===== config.mk =====
export PLATFORM = ihp-sg13g2
export DESIGN_NAME = range_sweep_gen
export DESIGN_NICKNAME = d
export VERILOG_FILES = /design/src/rtl/range_sweep_gen.sv
export SDC_FILE = /design/constraint.sdc
export NUM_CORES = 1
export LEC_CHECK = 0
export ABC_AREA = 0
export BUFFER_PORTS_ARGS = -buffer_cell sg13g2_buf_4
export CORE_ASPECT_RATIO = 0.8
export CORE_MARGIN = 20
export CORE_UTILIZATION = 30
export CTS_CLUSTER_SIZE = 7
export DETAILED_ROUTE_END_ITERATION = 16
export PLACE_DENSITY_LB_ADDON = 0.15
export SYNTH_ARGS = -nofsm -noshare
export SYNTH_HDL_FRONTEND = slang
export SYNTH_SLANG_ARGS = --single-unit

===== constraint.sdc =====
create_clock -name clk -period 5.34 [get_ports clk]
set_input_delay 1.068 -clock clk [delete_from_list [all_inputs] [get_ports clk]]
set_output_delay 1.068 -clock clk [all_outputs]
set_load 0.005 [all_outputs]

===== src/rtl/range_sweep_gen.sv =====
// Sweep generator: walks a WIDTH-bit value from start to stop by step, with
// optional dwell between values, in single, loop or ping-pong mode.
module range_sweep_gen #(
   parameter int WIDTH   = 8,
   parameter int DWELL_W = 16
) (
   input  logic               clk,
   input  logic               rst,
   input  logic [WIDTH-1:0]   cfg_start,
   input  logic [WIDTH-1:0]   cfg_stop,
   input  logic [WIDTH-1:0]   cfg_step,
   input  logic [DWELL_W-1:0] cfg_dwell,
   input  logic [1:0]         cfg_mode,
   input  logic               start,
   input  logic               abort,
   output logic [WIDTH-1:0]   out_val,
   output logic               out_valid,
   input  logic               out_ready,
   output logic               out_last,
   output logic               busy,
   output logic               done,
   output logic [1:0]         dbg_state
);

   // Handshake: a value transfers on any rising edge where out_valid && out_ready;
   // out_val/out_last are held while out_valid && !out_ready.

   typedef enum logic [1:0] {
      S_IDLE  = 2'd0,
      S_EMIT  = 2'd1,
      S_DWELL = 2'd2
   } state_t;

   localparam logic [1:0]         MODE_LOOP = 2'b01;
   localparam logic [1:0]         MODE_PP   = 2'b10;
   localparam logic [WIDTH-1:0]   ONE_W     = WIDTH'(1);
   localparam logic [DWELL_W-1:0] ONE_D     = DWELL_W'(1);

   state_t             r_state;
   logic [WIDTH-1:0]   r_start, r_stop, r_step, r_val;
   logic [DWELL_W-1:0] r_dwell, r_cnt;
   logic [1:0]         r_mode;
   logic               r_dn, r_last, r_valid, r_busy, r_done;

   logic [WIDTH-1:0]   w_cfg_step;
   logic [WIDTH:0]     w_up, w_dn;
   logic               w_up_ok, w_dn_ok;
   logic [WIDTH-1:0]   w_nxt_val;
   logic               w_nxt_dn, w_nxt_last, w_fin;

   // Endpoint test for a value about to be presented in a given direction.
   function automatic logic f_is_end(input logic [WIDTH-1:0] v, input logic dn,
                                     input logic [WIDTH-1:0] lo, input logic [WIDTH-1:0] hi,
                                     input logic [WIDTH-1:0] stp);
      logic [WIDTH:0] up_s;
      logic [WIDTH:0] dn_s;
      up_s = {1'b0, v} + {1'b0, stp};
      dn_s = {1'b0, v} - {1'b0, stp};
      if (lo > hi)
         return 1'b1;
      if (dn)
         return dn_s[WIDTH] || (dn_s[WIDTH-1:0] < lo);
      return up_s[WIDTH] || (up_s[WIDTH-1:0] > hi);
   endfunction

   assign w_cfg_step = (cfg_step == '0) ? ONE_W : cfg_step;
   assign w_up       = {1'b0, r_val} + {1'b0, r_step};
   assign w_dn       = {1'b0, r_val} - {1'b0, r_step};
   assign w_up_ok    = !w_up[WIDTH] && (w_up[WIDTH-1:0] <= r_stop);
   assign w_dn_ok    = !w_dn[WIDTH] && (w_dn[WIDTH-1:0] >= r_start);

   always_comb begin
      w_nxt_val = r_val;
      w_nxt_dn  = r_dn;
      w_fin     = 1'b0;
      if (!r_last) begin
         w_nxt_val = r_dn ? w_dn[WIDTH-1:0] : w_up[WIDTH-1:0];
      end else begin
         case (r_mode)
            MODE_LOOP: begin
               w_nxt_val = r_start;
               w_nxt_dn  = 1'b0;
            end
            MODE_PP: begin
               // Reverse; when the reversed step leaves the range, repeat the value.
               w_nxt_dn = !r_dn;
               if (r_dn && w_up_ok)
                  w_nxt_val = w_up[WIDTH-1:0];
               else if (!r_dn && w_dn_ok)
                  w_nxt_val = w_dn[WIDTH-1:0];
            end
            default: w_fin = 1'b1;
         endcase
      end
      w_nxt_last = f_is_end(w_nxt_val, w_nxt_dn, r_start, r_stop, r_step);
   end

   always_ff @(posedge clk or posedge rst) begin
      if (rst) begin
         r_state <= S_IDLE;
         r_start <= '0;
         r_stop  <= '0;
         r_step  <= '0;
         r_dwell <= '0;
         r_mode  <= '0;
         r_val   <= '0;
         r_cnt   <= '0;
         r_dn    <= 1'b0;
         r_last  <= 1'b0;
         r_valid <= 1'b0;
         r_busy  <= 1'b0;
         r_done  <= 1'b0;
      end else begin
         r_done <= 1'b0;
         if (abort) begin
            r_state <= S_IDLE;
            r_valid <= 1'b0;
            r_last  <= 1'b0;
            r_busy  <= 1'b0;
            r_cnt   <= '0;
         end else begin
            case (r_state)
               S_IDLE: begin
                  if (start) begin
                     r_start <= cfg_start;
                     r_stop  <= cfg_stop;
                     r_step  <= w_cfg_step;
                     r_dwell <= cfg_dwell;
                     r_mode  <= cfg_mode;
                     r_val   <= cfg_start;
                     r_dn    <= 1'b0;
                     r_last  <= f_is_end(cfg_start, 1'b0, cfg_start, cfg_stop, w_cfg_step);
                     r_valid <= 1'b1;
                     r_busy  <= 1'b1;
                     r_state <= S_EMIT;
                  end
               end
               S_EMIT: begin
                  if (out_ready) begin
                     if (w_fin) begin
                        r_state <= S_IDLE;
                        r_valid <= 1'b0;
                        r_last  <= 1'b0;
                        r_busy  <= 1'b0;
                        r_done  <= 1'b1;
                     end else begin
                        r_val  <= w_nxt_val;
                        r_dn   <= w_nxt_dn;
                        r_last <= w_nxt_last;
                        if (r_dwell != '0) begin
                           r_state <= S_DWELL;
                           r_valid <= 1'b0;
                           r_cnt   <= r_dwell;
                        end
                     end
                  end
               end
               S_DWELL: begin
                  if (r_cnt == ONE_D) begin
                     r_state <= S_EMIT;
                     r_valid <= 1'b1;
                     r_cnt   <= '0;
                  end else begin
                     r_cnt <= r_cnt - ONE_D;
                  end
               end
               default: r_state <= S_IDLE;
            endcase
         end
      end
   end

   assign out_val   = r_val;
   assign out_valid = r_valid;
   assign out_last  = r_last;
   assign busy      = r_busy;
   assign done      = r_done;
   assign dbg_state = r_state;

endmodule


==> results of run 1 <==
[flip-flops by register name, summed over array words and instances, names as in the netlist]
register and cells:
busy 1, dbg_state 2, done 1, out_last 1, out_val 8, out_valid 1
r_cnt 16, r_dn 1, r_dwell 16, r_mode 2, r_start 8, r_step 8
r_stop 8
[layer usage]
| layer | share of wire (%) | up-vias |
|---|---|---|
| Metal3 | 55 | 139 |
| Metal5 | 0 | - |
| Metal2 | 43 | 3374 |
| Metal4 | 2.3 | 0 |
| Metal1 | - | 3757 |
[worst paths after layout]
kind,to,slack (ps)
max,out_last$_DFFE_PP0P_,690
min,r_cnt[13]$_DFFE_PP0P_,300
max reg2reg,out_last$_DFFE_PP0P_,690
min reg2reg,r_cnt[13]$_DFFE_PP0P_,300
max in group asynchronous,busy$_DFFE_PP0P_,3470
min in group asynchronous,r_step[3]$_DFFE_PP0P_,1100
[cells by family after synthesis]
| family | share of synthesized area [%] |
|---|---|
| buffers and inverters | 9.055 |
| AO/OA/AOI/OAI | 23.80 |
| multiplexers | 7.777 |
| AND/OR/NAND/NOR | 26.55 |
| XOR/XNOR | 5.444 |
| flip-flops | 27.37 |
[synthesized netlist by cell type]
cell type | instances | area (um2)
buf_1 | 62 | 450.0
nor4_1 | 20 | 217.7
nand2b_1 | 29 | 263.1
a221oi_1 | 38 | 551.6
nand2_2 | 1 | 10.89
nor2_2 | 1 | 10.89
o21ai_1 | 127 | 1152
xor2_1 | 12 | 174.2
buf_16 | 1 | 45.36
xnor2_1 | 37 | 537.1
buf_2 | 13 | 117.9
and4_1 | 6 | 87.09
nor2b_2 | 1 | 12.70
nand2_1 | 88 | 638.7
nor4_2 | 2 | 43.55
buf_4 | 12 | 174.2
nand3_1 | 21 | 190.5
and3_1 | 5 | 63.50
nor2_1 | 89 | 645.9
and3_2 | 1 | 12.70
a21oi_1 | 75 | 680.4
a21o_1 | 28 | 355.6
nand4_1 | 13 | 141.5
a21oi_2 | 3 | 43.55
nand2b_2 | 1 | 14.52
dfrbpq_1 | 73 | 3576
or2_1 | 12 | 108.9
a22oi_1 | 30 | 325.5
buf_8 | 5 | 117.9
mux2_1 | 56 | 1016
and2_1 | 23 | 208.7
or3_1 | 10 | 127.0
inv_1 | 51 | 277.6
nand3b_1 | 5 | 63.50
nor3_1 | 44 | 399.2
nor2b_1 | 23 | 208.7
[critical path: cells and delay by family, from the launching register on]
| kind | cells | cell delay (ps) |
|---|---|---|
| compound gates | 15 | 3090 |
| simple gates | 5 | 990 |
| flops | 1 | 250 |
| buf+inv | 1 | 200 |
[cell type report]
class                           count  area (um2)  area share [%]
Inverter                           51       277.6           1.936
Clock buffer                       17       749.3           5.225
Multi-Input combinational cell    801        8306           57.92
Timing Repair Buffer              132        1393           9.717
Sequential cell                    73        3576           24.94
Clock inverter                      7       38.10          0.2657
[stage by stage]
stage,utilization [%],hold WS (ps),cells
detailed placement,32.09,293.8,1057
floorplan,-,269.7,1018
global placement,32.09,293.3,1057
global route,33.95,322.0,1081
finish,33.95,298.7,1081
CTS,33.95,299.5,1081
==> summary.txt, run 1 <==
Placed design
  • I/O Buffers: 60
  • Placed cell areas: between 10000 and 15000 um2
  • GPL Wtd Cong: ~0.5
  • Place WS: 728.9 ps
  • Hpwl dp: 28240 um

Route
  • DR vias/cell: 6.725
  • Via count: 7270
  • DRC viols: 0
  • Post-route antenna net violation count: 0
  • Routed Wire Length: 33960 um
  • First-pass DRT Iterations: 4
  • DR iter-0 viols: 299
  • Wire per inst: 31.41 um
  • WL Metal2: around 14000 um
  • DR WL Metal3: 18700 um
  • Wire length on Metal4: 771 um

Logic synthesis
  • Seq cells post-synth: 73
  • Mean Syn Cell Area: roughly 13 um2
  • Yosys cell types: 36
  • Mapped Cells: 1018
  • Sequential element share of the synthesized area: 27.37%
  • Syn nets: 1065
  • Synth warn: 1
  • Netlist Area Pre-Place: 13070 um2

CTS
  • Post-CTS setup buffers: 0
  • Cts hold-fix bufs: 0
  • Clk buf depth: 2
  • Clk root buf: buf_8
  • CTS tree: built
  • Clock latency on the worst-skew pair: 300 ps
  • Clk slew on worst S/H paths: 30 ps
  • H-tree levels: 4
  • CTS buffer count: 17
  • CTS Sinks: 73
  • CTS resizes: 0

Die
  • Die area: 61950 um2
  • Row count: 48
  • Initial Utilization: 30.93%
  • Num ports: 61
  • Core box area: 42240 um2
  • N_taps: 0
  • Die W: 273.3 um
  • DIE HEIGHT: 226.7 um

Global route
  • Global-route wire length before repair: 51960 um
  • Gr ovfl total: 0
  • GRT Util Overall: 7.312%
  • GR Layer Usage Metal2: between 10 and 15%
  • GR peak layer: Metal3
  • Initial antenna violation count: 0
  • Pin count of the biggest net entering global routing: 17
  • Vias in the first global route: approximately 7.6k
  • Metal3 Use GR: 14.72%
  • Metal4 GRT Util: 0.01384%

Critical path
  • CP endpoint kind: flop
  • Setup Crit Path Kind: reg -> reg
  • Crit path largest cell delay: 490 ps
  • Critical path arrival: about 4800 ps
  • CP required: between 5000 and 6000 ps
  • Register-to-Register Path Depth: 21
  • Worst-path cell with the longest stage delay: a221oi_1
  • Worst setup path startpoint: r_step[0]$_DFFE_PP0P_
  • Crit-path max FO: 8
  • Crit start category: flop
  • Critical-path cell list: buf_1, nor2b_2, a21oi_1, a221oi_1, o21ai_1, a221oi_1, a21oi_2, or3_1, o21ai_1, o21ai_1, a221oi_1, and3_2, a221oi_1, a221oi_1, o21ai_1, and4_1, a221oi_1, a21o_1, nand4_1, a221oi_1, a21o_1
  • CP dominant cell by count: a221oi_1
  • Reg-to-reg startpoint: r_step[0]$_DFFE_PP0P_

Timing
  • Worst Slack Setup Final: just under 700 ps
  • Clock skew: 4.413 ps
  • Final Cycle Share: 87.08%
  • Final min period: between 4000 and 5000 ps
  • Worst relative slew slack: between 70% and 80%
  • Pins over their fanout limit: 1
  • Maximum clock frequency: between 0.2 and 0.25 GHz
  • Final setup fails: 0
  • Slew @ Worst Pin: 532.6 ps
  • RSZ-0062 raised after global routing: no
  • Max-slew violations: 0
  • Final Hold Viols: 0
  • Post-route setup TNS: 0 ps

Final layout
  • Ratio of cells with drive above 1 in the final layout: around 8%
  • Commonest cells after routing, fill and taps aside: o21ai_1 (127), nor2_1 (89), nand2_1 (88)
  • Layout Nets: 1123
  • Most common cell after layout, fill and taps aside: o21ai_1
  • ANT cells: 0
  • Post-route cell area: 14340 um2
  • Filler instances: 2858
  • Area Overhead vs Synth: 9.762%

Run status
  • Status: finished, violations left
  • Failing checks: max-fanout violations

Min path
  • Hold crit path type: reg -> reg
  • Min-Delay Path Depth: 2
  • Hold path start: r_cnt[13]$_DFFE_PP0P_

Run
  • Number of max-cap violations: 0
Power of run 1 is left out: the tool's default activity adds up to more than one toggle a clock period on the data nets, which glitch-free logic cannot reach.
==> run 2: changes to the inputs <==
- CORE_UTILIZATION: 30 -> 60
==> run 2 against run 1 <==
Effect of this change:
- the flow still finishes with violations (max-fanout violations)
- sequential cell count did not move
- critical path depth increased by 2
- sequential share of layout area is essentially flat
- register-to-register slack worse by 20 ps
- core utilization increased by 34 points
- clock skew is 1.2 ps higher
- via count increased by 4.4%
- clock-buffer cell count stayed put
==> summary.txt, run 2 (synthesis results as in run 1) <==
CTS
  • Clk root buf: buf_8
  • CTS resizes: 0 (unchanged)
  • Post-CTS setup buffers: 0 (unchanged)
  • CTS Sinks: 73 (unchanged)
  • H-tree levels: 4 (unchanged)
  • Clk slew on worst S/H paths: 30 ps (about the same)
  • Cts hold-fix bufs: 0 (unchanged)
  • Clock latency on the worst-skew pair: 290 ps (about the same)
  • CTS buffer count: 17 (unchanged)
  • CTS tree: built
  • Clk buf depth: 2 (unchanged)

Placed design
  • Placed Cells: 1055 (-0.19%)
  • GPL Wtd Cong: 0.5350 (+6.9%)
  • Placed cell areas: 13540 um2 (-0.11%)
  • Hpwl dp: 24130 um (-15%)
  • I/O Buffers: 60 (unchanged)

Critical path
  • Critical path arrival: 4850 ps (+20 ps)
  • CP endpoint kind: flop
  • Crit-path max FO: 8 (unchanged)
  • R2R Setup Slk: 670 ps (-20 ps)
  • Reg-to-reg startpoint: out_val[2]$_DFFE_PP0P_
  • Crit start category: flop
  • FF-to-FF End: out_last$_DFFE_PP0P_
  • CP required: 5520 ps (about the same)
  • Setup Crit Path Kind: reg -> reg
  • Register-to-Register Path Depth: 23 (+9.5%)

Run
  • Number of max-cap violations: 0 (unchanged)

Final layout
  • Post-route cell area: 14330 um2 (-0.10%)
  • Biggest regs: r_cnt (16), r_dwell (16)
  • Area Overhead vs Synth: 9.651%
  • Ratio of cells with drive above 1 in the final layout: 8.063% (+0.015 points)
  • Commonest cells after routing, fill and taps aside: o21ai_1 (127), nor2_1 (89), nand2_1 (88)
  • ANT cells: 0 (unchanged)
  • Cell Count, Final, Fillers Out: 1079 (-0.19%)
  • Most common cell after layout, fill and taps aside: o21ai_1
  • Layout Nets: 1121 (-0.18%)

Die
  • Row count: 34 (-29%)
  • Num ports: 61 (unchanged)
  • Die W: 205.0 um (-25%)
  • Core box area: 21160 um2 (-50%)
  • Die area: 35250 um2 (-43%)
  • DIE HEIGHT: 172.0 um (-24%)
  • Initial Utilization: 61.75% (+31 points)
  • N_taps: 0 (unchanged)

Min path
  • Min-Delay Path Depth: 2 (unchanged)
  • Hold path start: r_start[0]$_DFFE_PP0P_
  • Hold crit path type: reg -> reg
  • Hold endpoint: r_start[0]$_DFFE_PP0P_

Timing
  • Slew @ Worst Pin: 603.9 ps (+71.31 ps)
  • Final Hold Viols: 0 (unchanged)
  • Maximum clock frequency: 0.2140 GHz (-0.47%)
  • Pins over their fanout limit: 1 (unchanged)
  • Post-route setup TNS: 0 ps (unchanged)
  • Final setup fails: 0 (unchanged)
  • RSZ-0062 raised after global routing: no
  • Clock skew: 5.624 ps (+1.211 ps)
  • Final min period: 4672 ps (+21.98 ps)
  • Final Cycle Share: 87.49% (+0.41 points)
  • Max-slew violations: 0 (unchanged)
  • Worst relative slew slack: 75.91% (-2.8 points)

Route
  • Wire per inst: 27.56 um (-12%)
  • DRC viols: 0 (unchanged)
  • Post-route antenna net violation count: 0 (unchanged)
  • DR iter-0 viols: 432 (+44%)
  • Routed Wire Length: 29740 um (-12%)
  • First-pass DRT Iterations: 4 (unchanged)
  • Via count: 7589 (+4.4%)
  • DR vias/cell: 7.033 (+4.6%)

Global route
  • Pin count of the biggest net entering global routing: 17 (unchanged)
  • Initial antenna violation count: 0 (unchanged)
  • GRT Util Overall: 11.31% (+4.0 points)
  • Vias in the first global route: 7426 (-2.2%)
  • Gr ovfl total: 0 (unchanged)
  • Global-route wire length before repair: 47140 um (-9.3%)

Run status
  • Failing checks: max-fanout violations
  • Status: finished, violations left
-- run 2: layout make-up --
cell class	count	area [um2]
Clock inverter	7	38.10
Sequential cell	73	3576
Clock buffer	17	749.3
Fill cell	1096	6833
Timing Repair Buffer	130	1379
Inverter	51	277.6
Multi-Input combinational cell	801	8306
-- run 2: stage by stage --
| stage | util (%) | hold slack [ps] | worst slack (ps) |
|---|---|---|---|
| floorplan | - | 269.7 | 1928 |
| global placement | 63.99 | 277.8 | 885.2 |
| global route | 67.71 | 312.0 | 233.2 |
| detailed placement | 63.99 | 286.1 | 803.6 |
| finish | 67.71 | 294.5 | 667.8 |
| CTS | 67.71 | 296.6 | 801.5 |
-- run 2: worst max path at each step --
stage                                 startpoint                    to  slack (ps)  cells past startpoint
after floorplan            r_step[0]$_DFFE_PP0P_  out_last$_DFFE_PP0P_        1930                     27
after CTS                 out_val[0]$_DFFE_PP0P_  out_last$_DFFE_PP0P_         800                     22
final                     out_val[2]$_DFFE_PP0P_  out_last$_DFFE_PP0P_         670                     23
after global placement    out_val[2]$_DFFE_PP0P_  out_last$_DFFE_PP0P_         890                     23
after detailed placement  out_val[0]$_DFFE_PP0P_  out_last$_DFFE_PP0P_         800                     22
after global routing      out_val[0]$_DFFE_PP0P_  out_last$_DFFE_PP0P_         230                     22
-- run 2: critical path, stage by stage, from the launching register on --
cell	delay (ps)
dfrbpq_1	210
buf_1	140
buf_1	170
inv_1	70
a221oi_1	380
o21ai_1	140
o21ai_1	210
a221oi_1	270
nor3_1	140
or3_1	230
o21ai_1	150
buf_1	210
o21ai_1	160
a21o_1	220
and3_2	190
a221oi_1	120
a221oi_1	540
o21ai_1	190
and4_1	150
a221oi_1	140
a21o_1	140
nand4_1	130
a221oi_1	150
a21o_1	100
-- run 2: metal layers --
layer   vias to the layer above  routed length, um  track usage, %
Metal1                     3765                  -               -
Metal2                     3536              13640           25.84
Metal3                      282              14670           19.92
Metal4                        6               1417          0.1939
Metal5                        -                  7               0
Power of run 2 is left out for the same reason.
==> run 3: changes to the inputs <==
- CTS_BUF_LIST: default -> sg13g2_buf_4
==> run 3 against run 2 <==
Effect of this change:
- the run still ends with max-fanout violations unresolved
- final area down 3.5%
- critical endpoint unchanged
- global-route usage barely moved
- core utilization is 2.4 points lower
- clock-buffer cell count unchanged
- fmax shrank 0.28%
- setup slack worse by 13 ps
- via count down 0.22%
- sequential share of layout area up 0.91 points
- critical path depth fell by 1
==> summary.txt, run 3 (synthesis results as in run 1) <==
Route
  • Wire per inst: 27.46 um (-0.35%)
  • First-pass DRT Iterations: 4 (unchanged)
  • DRC viols: 0 (unchanged)
  • Post-route antenna net violation count: 0 (unchanged)
  • DR vias/cell: 7.018 (-0.22%)
  • DR iter-0 viols: 433 (+0.23%)
  • Routed Wire Length: 29630 um (-0.35%)
  • WL Metal2: 13620 um (-0.16%)
  • Wire length on Metal4: 1326 um (-6.4%)
  • Via count: 7572 (-0.22%)
  • DR WL Metal3: 14660 um (about the same)

CTS
  • CTS Sinks: 73 (unchanged)
  • CTS buffer count: 17 (unchanged)
  • H-tree levels: 4 (unchanged)
  • Clk slew on worst S/H paths: 50 ps (+20 ps)
  • Clk root buf: buf_4
  • Post-CTS setup buffers: 0 (unchanged)
  • Clock latency on the worst-skew pair: 300 ps (about the same)
  • CTS resizes: 0 (unchanged)
  • Cts hold-fix bufs: 0 (unchanged)
  • CTS tree: built
  • Clk buf depth: 2 (unchanged)

Timing
  • Final min period: 4685 ps (+12.91 ps)
  • Final Hold Viols: 0 (unchanged)
  • RSZ-0062 raised after global routing: no
  • Final Cycle Share: 87.74% (+0.24 points)
  • Final setup fails: 0 (unchanged)
  • Slew @ Worst Pin: 592.4 ps (-11.54 ps)
  • Post-route setup TNS: 0 ps (unchanged)
  • Max-slew violations: 0 (unchanged)
  • Maximum clock frequency: 0.2134 GHz (-0.28%)
  • Clock skew: 9.888 ps (+4.264 ps)
  • Pins over their fanout limit: 1 (unchanged)
  • Worst relative slew slack: 76.37% (+0.46 points)

Critical path
  • CP required: 5520 ps (about the same)
  • Reg-to-reg startpoint: out_val[0]$_DFFE_PP0P_
  • CP endpoint kind: flop
  • Register-to-Register Path Depth: 22 (-4.3%)
  • Setup crit end: out_last$_DFFE_PP0P_
  • Bufs and invs on worst path: 2 (-2)
  • Worst path depth: 22 (-4.3%)
  • R2R Setup Slk: 650 ps (about the same)
  • CP dominant cell by count: a221oi_1
  • Worst-path cell with the longest stage delay: a221oi_1
  • Delay-heaviest family, CP: compound AO/OA/AOI/OAI gates
  • Crit path largest cell delay: 530 ps (about the same)
  • Worst setup path startpoint: out_val[0]$_DFFE_PP0P_
  • FF-to-FF End: out_last$_DFFE_PP0P_
  • Setup Crit Path Kind: reg -> reg
  • Critical-path cell list: buf_1, buf_1, a22oi_1, or3_1, a22oi_1, a221oi_1, or2_1, a22oi_1, mux2_1, and4_1, o21ai_1, a221oi_1, and3_2, a221oi_1, a221oi_1, o21ai_1, and4_1, a221oi_1, a21o_1, nand4_1, a221oi_1, a21o_1
  • Critical path arrival: 4870 ps (+20 ps)
  • Crit start category: flop
  • Crit-path max FO: 8 (unchanged)

Run status
  • Failing checks: max-fanout violations
  • Status: finished, violations left

Final layout
  • Most common cell after layout, fill and taps aside: o21ai_1
  • ANT cells: 0 (unchanged)
  • Ratio of cells with drive above 1 in the final layout: 8.063% (unchanged)
  • Biggest regs: r_cnt (16), r_dwell (16)
  • Area Overhead vs Synth: 5.805%
  • Layout Nets: 1121 (unchanged)
  • Commonest cells after routing, fill and taps aside: o21ai_1 (127), nor2_1 (89), nand2_1 (88)
  • Filler instances: 1144 (+4.4%)

Die
  • Core box area: 21160 um2 (unchanged)
  • N_taps: 0 (unchanged)
  • Die area: 35250 um2 (unchanged)
  • Row count: 34 (unchanged)
  • Die W: 205.0 um (unchanged)
  • DIE HEIGHT: 172.0 um (unchanged)
  • Initial Utilization: 61.75% (unchanged)
  • Num ports: 61 (unchanged)

Global route
  • Gr ovfl total: 0 (unchanged)
  • GRT Util Overall: 11.26% (-0.047 points)
  • Pin count of the biggest net entering global routing: 17 (unchanged)
  • Initial antenna violation count: 0 (unchanged)
  • Vias in the first global route: 7422 (-0.054%)
  • Global-route wire length before repair: 46860 um (-0.58%)

Placed design
  • Hpwl dp: 24130 um (unchanged)
  • I/O Buffers: 60 (unchanged)
  • GPL Wtd Cong: 0.5350 (unchanged)

Run
  • Number of max-cap violations: 0 (unchanged)

Min path
  • Hold crit path type: reg -> reg
==> run 3: cell count changes in the layout (fill, tap and decap cells not counted) <==
cell | before | now
buf_8 | 1 | 0
buf_16 | 16 | 0
buf_4 | 60 | 77
==> run 3: stage by stage <==
stage / std cells / hold WS, ps / setup slack, ps / area [um2] / utilization, %
detailed placement: 1055 / 286.1 / 803.6 / 13540 / 63.99
finish: 1079 / 295.9 / 654.9 / 13820 / 65.33
global placement: 1055 / 277.8 / 885.2 / 13540 / 63.99
floorplan: 1018 / 269.7 / 1928 / 13070 / -
global route: 1079 / 317.3 / 230.4 / 13820 / 65.33
CTS: 1079 / 298.7 / 787.4 / 13820 / 65.33
==> run 3: cell type report <==
type                            instances  area [um2]  area share (%)
Sequential cell                        73        3576           25.87
Multi-Input combinational cell        801        8306           60.09
Clock inverter                          7       38.10          0.2756
Clock buffer                           17       246.8           1.785
Timing Repair Buffer                  130        1379           9.975
Inverter                               51       277.6           2.008
==> run 3: worst min path at each step <==
| stage | cells after the start | start | to |
|---|---|---|---|
| after floorplan | 2 | r_cnt[13]$_DFFE_PP0P_ | r_cnt[13]$_DFFE_PP0P_ |
| after global placement | 2 | busy$_DFFE_PP0P_ | busy$_DFFE_PP0P_ |
| after detailed placement | 2 | r_start[0]$_DFFE_PP0P_ | r_start[0]$_DFFE_PP0P_ |
| after CTS | 2 | r_start[0]$_DFFE_PP0P_ | r_start[0]$_DFFE_PP0P_ |
| after global routing | 2 | out_valid$_DFFE_PP0P_ | out_valid$_DFFE_PP0P_ |
| final | 2 | r_start[0]$_DFFE_PP0P_ | r_start[0]$_DFFE_PP0P_ |
==> run 3: worst reg2reg max path, delay by kind of cell, from the launching register on <==
| family | cells | stage delay, ps |
|---|---|---|
| AO/OA/AOI/OAI | 13 | 2700 |
| buffers and inverters | 2 | 340 |
| flip-flops | 1 | 230 |
| multiplexers | 1 | 160 |
| AND/OR/NAND/NOR | 6 | 1130 |
==> run 3: per-layer routing <==
metal	share of wire [%]	up-vias	track usage, %
Metal4	4.5	6	0.1939
Metal3	49	272	19.86
Metal5	0.074	-	0
Metal1	-	3769	-
Metal2	46	3525	25.70
Power of run 3 is left out for the same reason.
